$ cat config.mk
export PLATFORM = asap7
export DESIGN_NAME = demux64x1_4_buf_flat
export DESIGN_NICKNAME = d
export VERILOG_FILES = /design/src/rtl/demux64x1_4_buf_if.sv /design/src/rtl/demux64x1_4_buf.sv /design/src/flat_wrapper.sv
export SDC_FILE = /design/constraint.sdc
export NUM_CORES = 1
export LEC_CHECK = 0
export BUFFER_PORTS_ARGS = -buffer_cell BUFx3_ASAP7_75t_R
export CAP_MARGIN = 20
export CORE_UTILIZATION = 55
export CORNER = WC
export DETAILED_ROUTE_END_ITERATION = 12
export HOLD_SLACK_MARGIN = 6.0
export MAX_ROUTING_LAYER = M5
export PLACE_DENSITY = 0.77
export SYNTH_ARGS = -nofsm -noshare
export SYNTH_HDL_FRONTEND = slang
export SYNTH_HIERARCHICAL = 1
export SYNTH_MINIMUM_KEEP_SIZE = 0
export SYNTH_SLANG_ARGS = --single-unit
$ cat constraint.sdc
# times in ps, capacitances in fF
create_clock -name clk_i -period 570 [get_ports clk_i]
set_clock_uncertainty 10 [all_clocks]
set_input_delay 85.5 -clock clk_i [delete_from_list [all_inputs] [get_ports clk_i]]
set_output_delay 85.5 -clock clk_i [all_outputs]
set_load 2 [all_outputs]
$ cat src/rtl/demux64x1_4_buf_if.sv
// ----------------------------------------------------------------------------
// demux64x1_4_buf_if
//   Bundle for the 1-to-4 registered demultiplexer: one valid/ready input
//   stream carrying a 2-bit lane select, and four valid/ready output lanes.
//   Signals
//     in_valid/in_ready/in_sel/in_data : producer -> block
//     out_valid[3:0]/out_ready[3:0]    : per-lane output handshake
//     out_data0..out_data3             : head word of each lane (0 if empty)
//     lane_count                       : per-lane occupancy, lane k at slice k
//   Modports
//     master : producer/consumer side (testbench or surrounding logic)
//     slave  : the demux itself
// ----------------------------------------------------------------------------
interface demux64x1_4_buf_if #(
   parameter int WIDTH = 64,
   parameter int DEPTH = 2
);
   localparam int CW = $clog2(DEPTH) + 1;

   logic                  in_valid;
   logic                  in_ready;
   logic [1:0]            in_sel;
   logic [WIDTH-1:0]      in_data;
   logic [3:0]            out_valid;
   logic [3:0]            out_ready;
   logic [WIDTH-1:0]      out_data0;
   logic [WIDTH-1:0]      out_data1;
   logic [WIDTH-1:0]      out_data2;
   logic [WIDTH-1:0]      out_data3;
   logic [4*CW-1:0]       lane_count;

   modport master (
      output in_valid, in_sel, in_data, out_ready,
      input  in_ready, out_valid, out_data0, out_data1, out_data2, out_data3,
             lane_count
   );

   modport slave (
      input  in_valid, in_sel, in_data, out_ready,
      output in_ready, out_valid, out_data0, out_data1, out_data2, out_data3,
             lane_count
   );
endinterface

$ cat src/rtl/demux64x1_4_buf.sv
// ----------------------------------------------------------------------------
// demux64x1_4_buf
//   Registered 1-to-4 demultiplexer. Each accepted input word is written to
//   the tail of the small FIFO selected by in_sel; four independent output
//   lanes drain their FIFOs with their own valid/ready handshakes.
//   Ports
//     clk_i   : rising-edge clock
//     reset_i : synchronous active-high reset (clears all lanes)
//     bus     : demux64x1_4_buf_if.slave (input stream + four output lanes)
// ----------------------------------------------------------------------------

// Per-lane FIFO. Occupancy state (EMPTY/PARTIAL/FULL) is derived from the
// count, so there is no separate state register to keep consistent.
module demux64x1_4_buf_lane #(
   parameter int WIDTH = 64,
   parameter int DEPTH = 2,
   parameter int CW    = $clog2(DEPTH) + 1
) (
   input  logic             clk_i,
   input  logic             reset_i,
   input  logic             push_i,
   input  logic             pop_i,
   input  logic [WIDTH-1:0] data_i,
   output logic [WIDTH-1:0] data_o,
   output logic             valid_o,
   output logic             full_o,
   output logic [CW-1:0]    count_o
);
   localparam int PW = $clog2(DEPTH);
   localparam logic [CW-1:0] CNT_ONE  = CW'(1);
   localparam logic [CW-1:0] CNT_FULL = CW'(DEPTH);
   localparam logic [PW-1:0] PTR_ONE  = PW'(1);

   localparam logic [1:0] ST_EMPTY   = 2'd0;
   localparam logic [1:0] ST_PARTIAL = 2'd1;
   localparam logic [1:0] ST_FULL    = 2'd2;

   logic [WIDTH-1:0] mem_q [DEPTH];
   logic [PW-1:0]    head_q, head_d;
   logic [PW-1:0]    tail_q, tail_d;
   logic [CW-1:0]    count_q, count_d;
   logic [1:0]       state;

   always_comb begin
      if (count_q == '0)            state = ST_EMPTY;
      else if (count_q == CNT_FULL) state = ST_FULL;
      else                          state = ST_PARTIAL;
   end

   assign valid_o = (state != ST_EMPTY);
   assign full_o  = (state == ST_FULL);
   assign count_o = count_q;
   // Head word is masked so an empty lane presents zero, not stale storage.
   assign data_o  = valid_o ? mem_q[head_q] : '0;

   // Pointers are PW bits wide; DEPTH is a power of two so overflow wraps.
   always_comb begin
      head_d  = head_q;
      tail_d  = tail_q;
      count_d = count_q;
      if (push_i) tail_d = tail_q + PTR_ONE;
      if (pop_i)  head_d = head_q + PTR_ONE;
      if (push_i && !pop_i)      count_d = count_q + CNT_ONE;
      else if (pop_i && !push_i) count_d = count_q - CNT_ONE;
   end

   always_ff @(posedge clk_i) begin
      if (reset_i) begin
         head_q  <= '0;
         tail_q  <= '0;
         count_q <= '0;
      end else begin
         head_q  <= head_d;
         tail_q  <= tail_d;
         count_q <= count_d;
      end
   end

   // Storage needs no reset: reads are masked by valid_o.
   always_ff @(posedge clk_i) begin
      if (push_i) mem_q[tail_q] <= data_i;
   end
endmodule

module demux64x1_4_buf #(
   parameter int WIDTH = 64,
   parameter int DEPTH = 2
) (
   input  logic                clk_i,
   input  logic                reset_i,
   demux64x1_4_buf_if.slave    bus
);
   localparam int CW = $clog2(DEPTH) + 1;

   logic [3:0]             push;
   logic [3:0]             pop;
   logic [3:0]             full;
   logic [3:0]             valid;
   logic [3:0][WIDTH-1:0]  head_data;
   logic [3:0][CW-1:0]     count;
   logic                   in_ready;

   // Only the selected lane's fullness gates the input; out_ready is not
   // consulted, so there is no combinational input-to-output path and a
   // full lane refuses a push even in a cycle where it pops.
   assign in_ready = !reset_i && !full[bus.in_sel];

   for (genvar k = 0; k < 4; k++) begin : g_lane
      assign push[k] = bus.in_valid && in_ready && (bus.in_sel == 2'(k));
      assign pop[k]  = valid[k] && bus.out_ready[k];

      demux64x1_4_buf_lane #(.WIDTH(WIDTH), .DEPTH(DEPTH), .CW(CW)) u_lane (
         .clk_i   (clk_i),
         .reset_i (reset_i),
         .push_i  (push[k]),
         .pop_i   (pop[k]),
         .data_i  (bus.in_data),
         .data_o  (head_data[k]),
         .valid_o (valid[k]),
         .full_o  (full[k]),
         .count_o (count[k])
      );
   end

   assign bus.in_ready   = in_ready;
   assign bus.out_valid  = valid;
   assign bus.out_data0  = head_data[0];
   assign bus.out_data1  = head_data[1];
   assign bus.out_data2  = head_data[2];
   assign bus.out_data3  = head_data[3];
   assign bus.lane_count = count;
endmodule

$ cat src/flat_wrapper.sv
// flat-port wrapper written by rule: the top's interface ports become plain ports
module demux64x1_4_buf_flat 
#(
   parameter int WIDTH = 64,
   parameter int DEPTH = 2
)
  (clk_i, reset_i, bus_in_valid, bus_in_sel, bus_in_data, bus_out_ready, bus_in_ready, bus_out_valid, bus_out_data0, bus_out_data1, bus_out_data2, bus_out_data3, bus_lane_count);
  demux64x1_4_buf_if #(.WIDTH(WIDTH), .DEPTH(DEPTH)) bus_i ();
  input  logic clk_i;
  input  logic reset_i;
  input wire logic [$bits(bus_i.in_valid)-1:0] bus_in_valid;
  input wire logic [$bits(bus_i.in_sel)-1:0] bus_in_sel;
  input wire logic [$bits(bus_i.in_data)-1:0] bus_in_data;
  input wire logic [$bits(bus_i.out_ready)-1:0] bus_out_ready;
  output wire logic [$bits(bus_i.in_ready)-1:0] bus_in_ready;
  output wire logic [$bits(bus_i.out_valid)-1:0] bus_out_valid;
  output wire logic [$bits(bus_i.out_data0)-1:0] bus_out_data0;
  output wire logic [$bits(bus_i.out_data1)-1:0] bus_out_data1;
  output wire logic [$bits(bus_i.out_data2)-1:0] bus_out_data2;
  output wire logic [$bits(bus_i.out_data3)-1:0] bus_out_data3;
  output wire logic [$bits(bus_i.lane_count)-1:0] bus_lane_count;
  assign bus_i.in_valid = bus_in_valid;
  assign bus_i.in_sel = bus_in_sel;
  assign bus_i.in_data = bus_in_data;
  assign bus_i.out_ready = bus_out_ready;
  assign bus_in_ready = bus_i.in_ready;
  assign bus_out_valid = bus_i.out_valid;
  assign bus_out_data0 = bus_i.out_data0;
  assign bus_out_data1 = bus_i.out_data1;
  assign bus_out_data2 = bus_i.out_data2;
  assign bus_out_data3 = bus_i.out_data3;
  assign bus_lane_count = bus_i.lane_count;
  demux64x1_4_buf #(.WIDTH(WIDTH), .DEPTH(DEPTH)) u_core (.clk_i(clk_i), .reset_i(reset_i), .bus(bus_i));
endmodule
==> results.sh, run 1 <==
export IMPL_syn_inst=2888
export IMPL_floorplan_initialDensity=0.552
export IMPL_cts_clk_slew_worst_paths_ps=25
export IMPL_cts_path_max_buffers=3
export IMPL_drt_iter0_markers=631
export IMPL_ys_warnings_count=37
export IMPL_placement_io_buffers=341
export IMPL_clock_tree_htree_level_count=1
export IMPL_finalWirelength_um=7670
export IMPL_layout_drive_gt1_share=0.386
export IMPL_vias=23400
export IMPL_pin_count=342
export IMPL_hold_path_class="in2reg"
export IMPL_grt_pass1_vias=21800
export IMPL_timing_final_setup_violations=0
export IMPL_element_type_at_the_critical_path_end="output port"
export IMPL_timing_final_crit_share=0.998
export IMPL_count_of_fill_cells_added_during_filler_insertion=3247
export IMPL_detailedRoute_firstPassIterationCount=4
export IMPL_fin_crit_ps=569
export IMPL_die_width_um=28.3
export IMPL_detail_route_drc_violations=0
export IMPL_root_buffer_selected_by_cts="BUFx8_ASAP7_75t_R"
export IMPL_globalRoute_totalOverflow=0
export IMPL_timing_critical_path_slowest_stage_cell="DFFHQNx3_ASAP7_75t_R"
export IMPL_avgSynthCellArea_um2=0.131
export IMPL_path_max_fanout=68
export IMPL_finalMaxSlewViolations=0
export IMPL_synth_seq_cells=532
export IMPL_pre_cts_ws_ps=47.1
export IMPL_worst_path_largest_cell_delay_ps=121
export IMPL_timing_worst_slew_pin_value_ps=173
export IMPL_mostFrequentLayoutCell="DFFHQNx1_ASAP7_75t_R"
export IMPL_path_delay_family="flip-flops"
export IMPL_synth_top_cells_by_area="DFFHQNx1_ASAP7_75t_R 41%, NOR2x1_ASAP7_75t_R 12%, OA211x2_ASAP7_75t_R 7.9%, AO21x1_ASAP7_75t_R 6.6%, AO21x2_ASAP7_75t_R 6.0%"
export IMPL_grt_first_pass_wirelength_um=11500
export IMPL_synth_seq_area_share=0.409
export IMPL_critical_path_startpoint_type="flop"
export IMPL_synth_largest_area_cell="DFFHQNx1_ASAP7_75t_R"
export IMPL_run_status="completed"
export IMPL_drt_antenna_violating_nets=0
export IMPL_mappedNetlistNets=2961
export IMPL_worst_slew_margin_rel=0.458
export IMPL_path_cells="BUFx16f, OA211x2, BUFx3"
export IMPL_route_detailed_wl_per_inst_um=2.32
export IMPL_area_growth_pct=4.78
export IMPL_cts_sinks=532
export IMPL_critPathRequiredTime_ps=475
export IMPL_timing_final_ws_setup_ps=1.06
export IMPL_hold_viol=0
export IMPL_p_leak_nw=5410
export IMPL_total_power_mw=3.48
export IMPL_fp_dieArea_um2=799
export IMPL_cp_data_arrival_time_ps=473
export IMPL_drv_max_cap_violation_count=0
export IMPL_via_per_inst=7.07
export IMPL_achievable_frequency_mhz=1760
export IMPL_dpl_hpwl_um=5130
export IMPL_coreArea_um2=687
export IMPL_vert_die_dim_um=28.3
export IMPL_vdd_ir_drop_max_v=0.00396
export IMPL_grt_total_usage=0.143
export IMPL_grt_setup_unrepaired="yes"
export IMPL_tritoncts="done"
export IMPL_place_congestion=0.632
export IMPL_post_synth_instance_area_um2=380
export IMPL_fraction_of_post_synthesis_cell_area_in_the_top_cell_type_by_area=0.409
export IMPL_yosysUniqueCellTypes=28
export IMPL_cts_buffers=30
export IMPL_insertedDiodeCount=0
export IMPL_path_class="reg2out"
export IMPL_power_density_nw_per_um2=8760
export IMPL_placement_rows=97
export IMPL_clkLatencyLatePin_ps=147
export IMPL_mostFrequentLayoutCells="525 x DFFHQNx1_ASAP7_75t_R, 516 x NOR2x1_ASAP7_75t_R, 324 x BUFx3_ASAP7_75t_R"
export IMPL_crit_buf_inv=2
export IMPL_pin_count_of_the_biggest_net_entering_global_routing=69
export IMPL_finalNetCount=3115
## sequential cells by signal, summed over array words and instances, names as in the netlist, named ones only
name and cells:
u_core/g_lane.u_lane/mem_q 512, u_core/g_lane.u_lane/count_o 8, u_core/g_lane.u_lane/head_q 4, u_core/g_lane.u_lane/tail_q 4
## power by group
part	internal (mW)	switching, mW
clock	0.356	0.301
combinational	0.766	0.601
sequential	1.27	0.182
total	2.40	1.08
## worst reg2reg max path: stages (launching register included)
cell and delay [ps]:
DFFHQNx2_ASAP7_75t_R 116, BUFx3_ASAP7_75t_R 47, AND2x2_ASAP7_75t_R 33, OR5x2_ASAP7_75t_R 84, INVx2_ASAP7_75t_R 30, INVx4_ASAP7_75t_R 20
NOR2x2_ASAP7_75t_R 23, BUFx10_ASAP7_75t_R 58, NOR2x1_ASAP7_75t_R 65, AO21x2_ASAP7_75t_R 43
## cell type report
class	instances	area, um^2	area share
Clock buffer	49	12.3	0.0310
Tap cell	243	7.09	0.0178
Timing Repair Buffer	573	54.5	0.137
Sequential cell	532	155	0.390
Multi-Input combinational cell	1620	155	0.390
Clock inverter	5	0.904	0.00227
Inverter	285	12.7	0.0318
## cell families (layout without fill, tap and decap cells)
| family | after synthesis | after routing | share of synthesized area |
|---|---|---|---|
| AOI/OAI and AO/OA | 783 | 783 | 0.210 |
| xor gates and xnor gates | 12 | 12 | 0.00507 |
| buffers and inverters | 738 | 912 | 0.185 |
| DFF | 532 | 532 | 0.409 |
| and+or+nand+nor | 823 | 825 | 0.192 |
## synthesized netlist by cell type
cell type / instances
NAND2x1_ASAP7_75t_R: 258
BUFx3_ASAP7_75t_R: 160
AND4x1_ASAP7_75t_R: 1
OR5x2_ASAP7_75t_R: 1
INVx1_ASAP7_75t_R: 280
INVx2_ASAP7_75t_R: 1
OAI21x1_ASAP7_75t_R: 4
AO21x2_ASAP7_75t_R: 224
XNOR2x2_ASAP7_75t_R: 12
AND2x2_ASAP7_75t_R: 21
INVx4_ASAP7_75t_R: 4
AOI21x1_ASAP7_75t_R: 4
OA211x2_ASAP7_75t_R: 258
OR3x1_ASAP7_75t_R: 4
AND2x4_ASAP7_75t_R: 4
AO21x1_ASAP7_75t_R: 288
AND3x1_ASAP7_75t_R: 8
AND4x2_ASAP7_75t_R: 2
NOR2x2_ASAP7_75t_R: 4
BUFx2_ASAP7_75t_R: 92
DFFHQNx1_ASAP7_75t_R: 532
BUFx4f_ASAP7_75t_R: 16
BUFx5_ASAP7_75t_R: 16
BUFx6f_ASAP7_75t_R: 97
NAND2x2_ASAP7_75t_R: 4
NOR2x1_ASAP7_75t_R: 516
BUFx12f_ASAP7_75t_R: 72
OA21x2_ASAP7_75t_R: 5
## per-layer routing
metal,GRT usage,up-vias,wire length [um]
M1,-,9318,-
M2,0.262,12600,3120
M3,0.222,1239,3620
M4,0.0299,249,691
M5,0.0225,0,245
M6,-,0,0
M7,-,-,0
## worst paths after layout
kind,start,endpoint,slack [ps],cells past startpoint
worst max-delay path,flop,bus_out_data1[41],1,3
worst min-delay path,bus_in_data[43],u_core/g_lane[3].u_lane/mem_q[0][43]$_DFFE_PP_,26,4
worst max register to register,u_core/g_lane[0].u_lane/count_o[0]$_SDFFE_PP0P_,u_core/g_lane[0].u_lane/mem_q[1][43]$_DFFE_PP_,27,9
worst min register to register,u_core/g_lane[2].u_lane/mem_q[1][1]$_DFFE_PP_,u_core/g_lane[2].u_lane/mem_q[1][1]$_DFFE_PP_,97,2
## repair_timing
item	in CTS	in global routing
gates resized for setup	26	87
hold buffers	131	0
cloned	2	5
endpoints found under the hold margin	532	0
pin swaps	4	42
setup buffers	11	9
endpoints found under the setup margin	240	227
## metrics by stage
stage / util / setup TNS [ps] / area [um^2] / hold slack (ps) / std cells
after floorplan: - / 0 / 380 / 66.8 / 2888
final: 0.579 / 0 / 398 / 26.3 / 3307
after CTS: 0.570 / -466 / 392 / 15.8 / 3293
after detailed placement: 0.535 / 0 / 367 / 96.3 / 3095
after global routing: 0.579 / -828 / 398 / 17.9 / 3307
after global placement: 0.535 / 0 / 367 / 95.8 / 3095
(Power assumes the default switching activity.)
==> run 2: changes to the inputs <==
--- a/config.mk
+++ b/config.mk
@@ -14,4 +14,5 @@
 export MAX_ROUTING_LAYER = M5
 export PLACE_DENSITY = 0.77
+export SLEW_MARGIN = 10
 export SYNTH_ARGS = -nofsm -noshare
 export SYNTH_HDL_FRONTEND = slang
==> constraint.sdc (replaced) <==
# times in ps, capacitances in fF
create_clock -name clk_i -period 645 [get_ports clk_i]
set_clock_uncertainty 10 [all_clocks]
set_input_delay 0 -clock clk_i [delete_from_list [all_inputs] [get_ports clk_i]]
set_output_delay 0 -clock clk_i [all_outputs]
set_load 2 [all_outputs]
==> results.sh, run 2 (synthesis results as in run 1) <==
export IMPL_drt_iter0_markers=632
export IMPL_pin_count=342
export IMPL_share_clk_of_total_power=0.191
export IMPL_cts_path_max_buffers=3
export IMPL_detail_route_drc_violations=0
export IMPL_power_switching_share=0.313
export IMPL_worst_slew_margin_rel=0.248
export IMPL_mostFrequentLayoutCell="DFFHQNx1_ASAP7_75t_R"
export IMPL_via_per_inst=6.92
export IMPL_power_share_combinational=0.383
export IMPL_finalNetCount=3356
export IMPL_place_congestion=0.601
export IMPL_cts_clk_slew_worst_paths_ps=25
export IMPL_finalWirelength_um=7840
export IMPL_area_growth_pct=7.92
export IMPL_run_status="completed"
export IMPL_timing_final_setup_violations=0
export IMPL_drv_max_cap_violation_count=0
export IMPL_die_width_um=28.3
export IMPL_cts_sinks=532
export IMPL_placement_io_buffers=341
export IMPL_power_density_nw_per_um2=7480
export IMPL_clkLatencyLatePin_ps=148
export IMPL_place_detailed_instances=3072
export IMPL_insertedDiodeCount=0
export IMPL_path_max_fanout=46
export IMPL_clock_tree_htree_level_count=1
export IMPL_drt_antenna_violating_nets=0
export IMPL_pre_cts_ws_ps=93.0
export IMPL_tritoncts="done"
export IMPL_hold_viol=0
export IMPL_seq_power_share=0.426
export IMPL_cts_buffers=30
export IMPL_cell_internal_pwr_mw=2.10
export IMPL_grt_total_usage=0.149
export IMPL_total_power_mw=3.06
export IMPL_mostFrequentLayoutCells="528 x DFFHQNx1_ASAP7_75t_R, 516 x NOR2x1_ASAP7_75t_R, 438 x BUFx2_ASAP7_75t_R"
export IMPL_critPathRequiredTime_ps=764
export IMPL_grt_setup_unrepaired="no"
export IMPL_timing_final_ws_setup_ps=30.1
export IMPL_element_type_at_the_critical_path_end="flop"
export IMPL_vias=24600
export IMPL_hold_ws_ps=20.2
export IMPL_route_detailed_wl_per_inst_um=2.21
export IMPL_final_area_um2=410
export IMPL_cts_resized=0
export IMPL_pin_count_of_the_biggest_net_entering_global_routing=66
export IMPL_dpl_hpwl_um=5020
export IMPL_layout_drive_gt1_share=0.428
export IMPL_vert_die_dim_um=28.3
export IMPL_finish_utilization=0.596
export IMPL_achievable_frequency_mhz=1630
export IMPL_cts_setup_buffers=0
export IMPL_power_net_switching_uw=958
export IMPL_critical_path_startpoint_type="flop"
export IMPL_path_class="reg2reg"
export IMPL_placedInstanceArea_um2=365
export IMPL_fin_crit_ps=615
export IMPL_placement_rows=97
export IMPL_register_containing_the_most_flip_flops_in_the_final_layout="u_core/g_lane.u_lane/mem_q"
export IMPL_totalNegativeSetupSlack_ps=0
export IMPL_grt_first_pass_wirelength_um=12100
export IMPL_p_leak_nw=5380
export IMPL_cp_data_arrival_time_ps=734
export IMPL_root_buffer_selected_by_cts="BUFx8_ASAP7_75t_R"
export IMPL_timing_final_crit_share=0.953
export IMPL_final_cell_count_no_fill=3550
export IMPL_globalRoute_totalOverflow=0
export IMPL_fp_dieArea_um2=799
export IMPL_timing_worst_slew_pin_value_ps=241
export IMPL_floorplan_initialDensity=0.552
export IMPL_largest_reg_flops=512
export IMPL_vdd_ir_drop_max_v=0.00350
export IMPL_coreArea_um2=687
export IMPL_detailedRoute_firstPassIterationCount=4
export IMPL_finalMaxSlewViolations=0
export IMPL_hold_path_class="in2reg"
export IMPL_grt_pass1_vias=23200
run 2: final timing paths:
kind	start	to	slack (ps)	depth (start not counted)
min reg2reg	u_core/g_lane[2].u_lane/mem_q[1][1]$_DFFE_PP_	u_core/g_lane[2].u_lane/mem_q[1][1]$_DFFE_PP_	97	2
max reg2reg	u_core/g_lane[0].u_lane/count_o[1]$_SDFFE_PP0P_	u_core/g_lane[0].u_lane/mem_q[1][45]$_DFFE_PP_	30	11
max	u_core/g_lane[0].u_lane/count_o[1]$_SDFFE_PP0P_	u_core/g_lane[0].u_lane/mem_q[1][45]$_DFFE_PP_	30	11
min	bus_in_data[3]	u_core/g_lane[0].u_lane/mem_q[0][3]$_DFFE_PP_	20	7
run 2: final cells by class:
class	count	area [um^2]
timing repair buffer	816	66.7
clock buffer	48	12.2
inverter	285	12.7
tap	243	7.09
clock inverter	8	1.50
multi-input combinational	1618	154
sequential	532	155
fill	3308	278
run 2: worst max-delay path, stage by stage, from the launching register on:
cell and delay [ps]:
DFFHQNx1_ASAP7_75t_R 110, INVx1_ASAP7_75t_R 30, AND2x2_ASAP7_75t_R 39, OR5x2_ASAP7_75t_R 81
BUFx2_ASAP7_75t_R 35, INVx2_ASAP7_75t_R 15, BUFx2_ASAP7_75t_R 38, INVx4_ASAP7_75t_R 17
NOR2x2_ASAP7_75t_R 42, BUFx6f_ASAP7_75t_R 74, NOR2x1_ASAP7_75t_R 35, AO21x2_ASAP7_75t_R 43
run 2: layer usage:
metal  share of wire  wire length, um  GRT usage  vias to the layer above
M7                 0                0          -                        -
M2              0.39             3060      0.269                    13200
M5             0.034              266     0.0236                        0
M6                 0                0          -                        0
M4             0.089              700     0.0273                      250
M3              0.49             3820      0.238                     1300
M1                 -                -          -                     9800
run 2: repair_timing:
| item | in CTS | in global routing |
|---|---|---|
| setup endpoints to repair | 0 | 0 |
| hold buffers | 422 | 0 |
| endpoints found under the hold margin | 532 | 0 |
run 2: power groups by stage:
stage | Combinational (mW) | Clock (mW) | Sequential, mW
after floorplan | 1.11 | 0 | 1.29
after global placement | 1.09 | 0 | 1.32
after detailed placement | 1.10 | 0 | 1.33
after CTS | 1.17 | 0.592 | 1.30
after global routing | 1.23 | 0.614 | 1.32
final | 1.17 | 0.586 | 1.30
==> run 3: changes to the inputs <==
--- a/config.mk
+++ b/config.mk
@@ -8,10 +8,9 @@
 export BUFFER_PORTS_ARGS = -buffer_cell BUFx3_ASAP7_75t_R
 export CAP_MARGIN = 20
-export CORE_UTILIZATION = 55
+export CORE_UTILIZATION = 35
 export CORNER = WC
 export DETAILED_ROUTE_END_ITERATION = 12
 export HOLD_SLACK_MARGIN = 6.0
 export MAX_ROUTING_LAYER = M5
-export PLACE_DENSITY = 0.77
 export SLEW_MARGIN = 10
 export SYNTH_ARGS = -nofsm -noshare
--- a/constraint.sdc
+++ b/constraint.sdc
@@ -4,3 +4,3 @@
 set_input_delay 0 -clock clk_i [delete_from_list [all_inputs] [get_ports clk_i]]
 set_output_delay 0 -clock clk_i [all_outputs]
-set_load 2 [all_outputs]
+set_load 1 [all_outputs]
==> results.sh, run 3 (synthesis results as in run 1) <==
export IMPL_cts_sinks=532
export IMPL_place_congestion=0.571
export IMPL_tritoncts="done"
export IMPL_route_detailed_wl_per_inst_um=2.33
export IMPL_coreArea_um2=1070
export IMPL_placement_rows=121
export IMPL_finalWirelength_um=8420
export IMPL_detail_route_drc_violations=0
export IMPL_final_cell_count_no_fill=3616
export IMPL_path_cells="INVx1, AND2x2, INVx1, AND4x2, AND2x4, BUFx6f, NOR2x1, AO21x1, BUFx2"
export IMPL_critPathRequiredTime_ps=758
export IMPL_path_max_fanout=32
export IMPL_cts_setup_buffers=0
export IMPL_cts_path_max_buffers=3
export IMPL_power_density_nw_per_um2=7470
export IMPL_path_delay_family="simple AND/OR/NAND/NOR gates"
export IMPL_hold_viol=0
export IMPL_pin_count_of_the_biggest_net_entering_global_routing=49
export IMPL_pin_count=342
export IMPL_fp_dieArea_um2=1220
export IMPL_root_buffer_selected_by_cts="BUFx8_ASAP7_75t_R"
export IMPL_die_width_um=34.9
export IMPL_cts_clk_slew_worst_paths_ps=23
export IMPL_vias=23900
export IMPL_mostFrequentLayoutCell="DFFHQNx1_ASAP7_75t_R"
export IMPL_finalMaxSlewViolations=0
export IMPL_cp_data_arrival_time_ps=697
export IMPL_timing_final_setup_violations=0
export IMPL_path_common_cell="INVx1_ASAP7_75t_R"
export IMPL_layout_drive_gt1_share=0.429
export IMPL_worst_path_largest_cell_delay_ps=106
export IMPL_clock_tree_htree_level_count=2
export IMPL_register_containing_the_most_flip_flops_in_the_final_layout="u_core/g_lane.u_lane/mem_q"
export IMPL_finalNetCount=3360
export IMPL_timing_final_crit_share=0.906
export IMPL_vert_die_dim_um=34.9
export IMPL_fin_crit_ps=584
export IMPL_totalNegativeSetupSlack_ps=0
export IMPL_count_of_fill_cells_added_during_filler_insertion=5196
export IMPL_insertedDiodeCount=0
export IMPL_achievable_frequency_mhz=1710
export IMPL_grt_first_pass_wirelength_um=12500
export IMPL_hold_ws_ps=14.2
export IMPL_mostFrequentLayoutCells="528 x DFFHQNx1_ASAP7_75t_R, 516 x NOR2x1_ASAP7_75t_R, 426 x BUFx2_ASAP7_75t_R"
export IMPL_globalRoute_totalOverflow=0
export IMPL_p_leak_nw=5480
export IMPL_via_per_inst=6.61
export IMPL_dpl_hpwl_um=5600
export IMPL_path_class="reg2reg"
export IMPL_place_detailed_instances=3157
export IMPL_clkLatencyLatePin_ps=136
export IMPL_multiInputGateArea_um2=154
export IMPL_floorplan_initialDensity=0.353
export IMPL_grt_total_usage=0.105
export IMPL_vdd_ir_drop_max_v=0.00358
export IMPL_placement_io_buffers=341
export IMPL_drv_max_cap_violation_count=0
export IMPL_drt_antenna_violating_nets=0
export IMPL_grt_setup_unrepaired="no"
export IMPL_hold_path_class="in2reg"
export IMPL_drt_iter0_markers=520
export IMPL_largest_reg_flops=512
export IMPL_grt_pass1_vias=21700
export IMPL_crit_buf_inv=4
export IMPL_regArea_um2=155
export IMPL_timing_worst_slew_pin_value_ps=234
export IMPL_critical_path_startpoint_type="flop"
export IMPL_timing_critical_path_slowest_stage_cell="DFFHQNx1_ASAP7_75t_R"
export IMPL_worst_slew_margin_rel=0.267
export IMPL_run_status="completed"
export IMPL_cts_buffers=34
export IMPL_area_growth_pct=9.06
export IMPL_detailedRoute_firstPassIterationCount=4
export IMPL_element_type_at_the_critical_path_end="flop"
==> run 3: cell types whose count changed in the layout (fill, tap and decap cells not counted), sizes merged <==
cell | previous run | this run
INV | 290 | 289
BUF | 864 | 873
CKINVDC | 3 | 1
==> run 3: worst paths after layout <==
kind | start | end | slack [ps] | depth (start not counted)
worst min-delay path | bus_in_data[20] | u_core/g_lane[1].u_lane/mem_q[0][20]$_DFFE_PP_ | 14 | 6
worst min register to register | u_core/g_lane[3].u_lane/mem_q[1][5]$_DFFE_PP_ | u_core/g_lane[3].u_lane/mem_q[1][5]$_DFFE_PP_ | 96 | 2
worst max-delay path | u_core/g_lane[3].u_lane/count_o[1]$_SDFFE_PP0P_ | u_core/g_lane[3].u_lane/mem_q[0][42]$_DFFE_PP_ | 61 | 9
worst max register to register | u_core/g_lane[3].u_lane/count_o[1]$_SDFFE_PP0P_ | u_core/g_lane[3].u_lane/mem_q[0][42]$_DFFE_PP_ | 61 | 9
==> run 3: stage by stage <==
stage                     worst slack [ps]  instance area [um^2]  utilization  power, mW
after global routing                  18.5                   414        0.385       3.21
after CTS                             46.9                   414        0.385       3.11
after floorplan                        177                   380            -       2.35
after detailed placement              93.0                   369        0.344       2.39
final                                 60.7                   414        0.385       3.09
after global placement                 101                   369        0.344       2.39
==> run 3: routing by layer <==
| layer | GRT usage | vias up | wire length, um |
|---|---|---|---|
| M2 | 0.203 | 12900 | 3860 |
| M5 | 0.0161 | 0 | 225 |
| M7 | - | - | 0 |
| M4 | 0.0229 | 251 | 563 |
| M1 | - | 9810 | - |
| M3 | 0.154 | 927 | 3770 |
| M6 | - | 0 | 0 |
==> run 3: worst reg2reg max path: cells and delay by family (launching register included) <==
kind	cells	stage delay, ps
buf+inv	4	185
compound gates	1	35
flops	1	106
simple gates	4	236
==> run 3: layout make-up <==
type / instances / area share
Clock buffer: 57 / 0.0367
Clock inverter: 5 / 0.00162
Inverter: 285 / 0.0306
Multi-Input combinational cell: 1618 / 0.373
Sequential cell: 532 / 0.375
Tap cell: 303 / 0.0213
Timing Repair Buffer: 816 / 0.162
==> run 3: timing repair <==
item                                    in CTS  in global routing
endpoints found under the hold margin      532                  0
endpoints found under the setup margin       0                  0
resized for setup                            0                  0
hold buffers                               397                  0
==> run 3: report_power, final <==
part | leakage (nW) | internal [mW] | switching [mW] | total, mW
registers | 1690 | 1.12 | 0.174 | 1.30
logic | 3460 | 0.658 | 0.455 | 1.12
clock network | 334 | 0.390 | 0.283 | 0.674
total | 5480 | 2.17 | 0.912 | 3.09
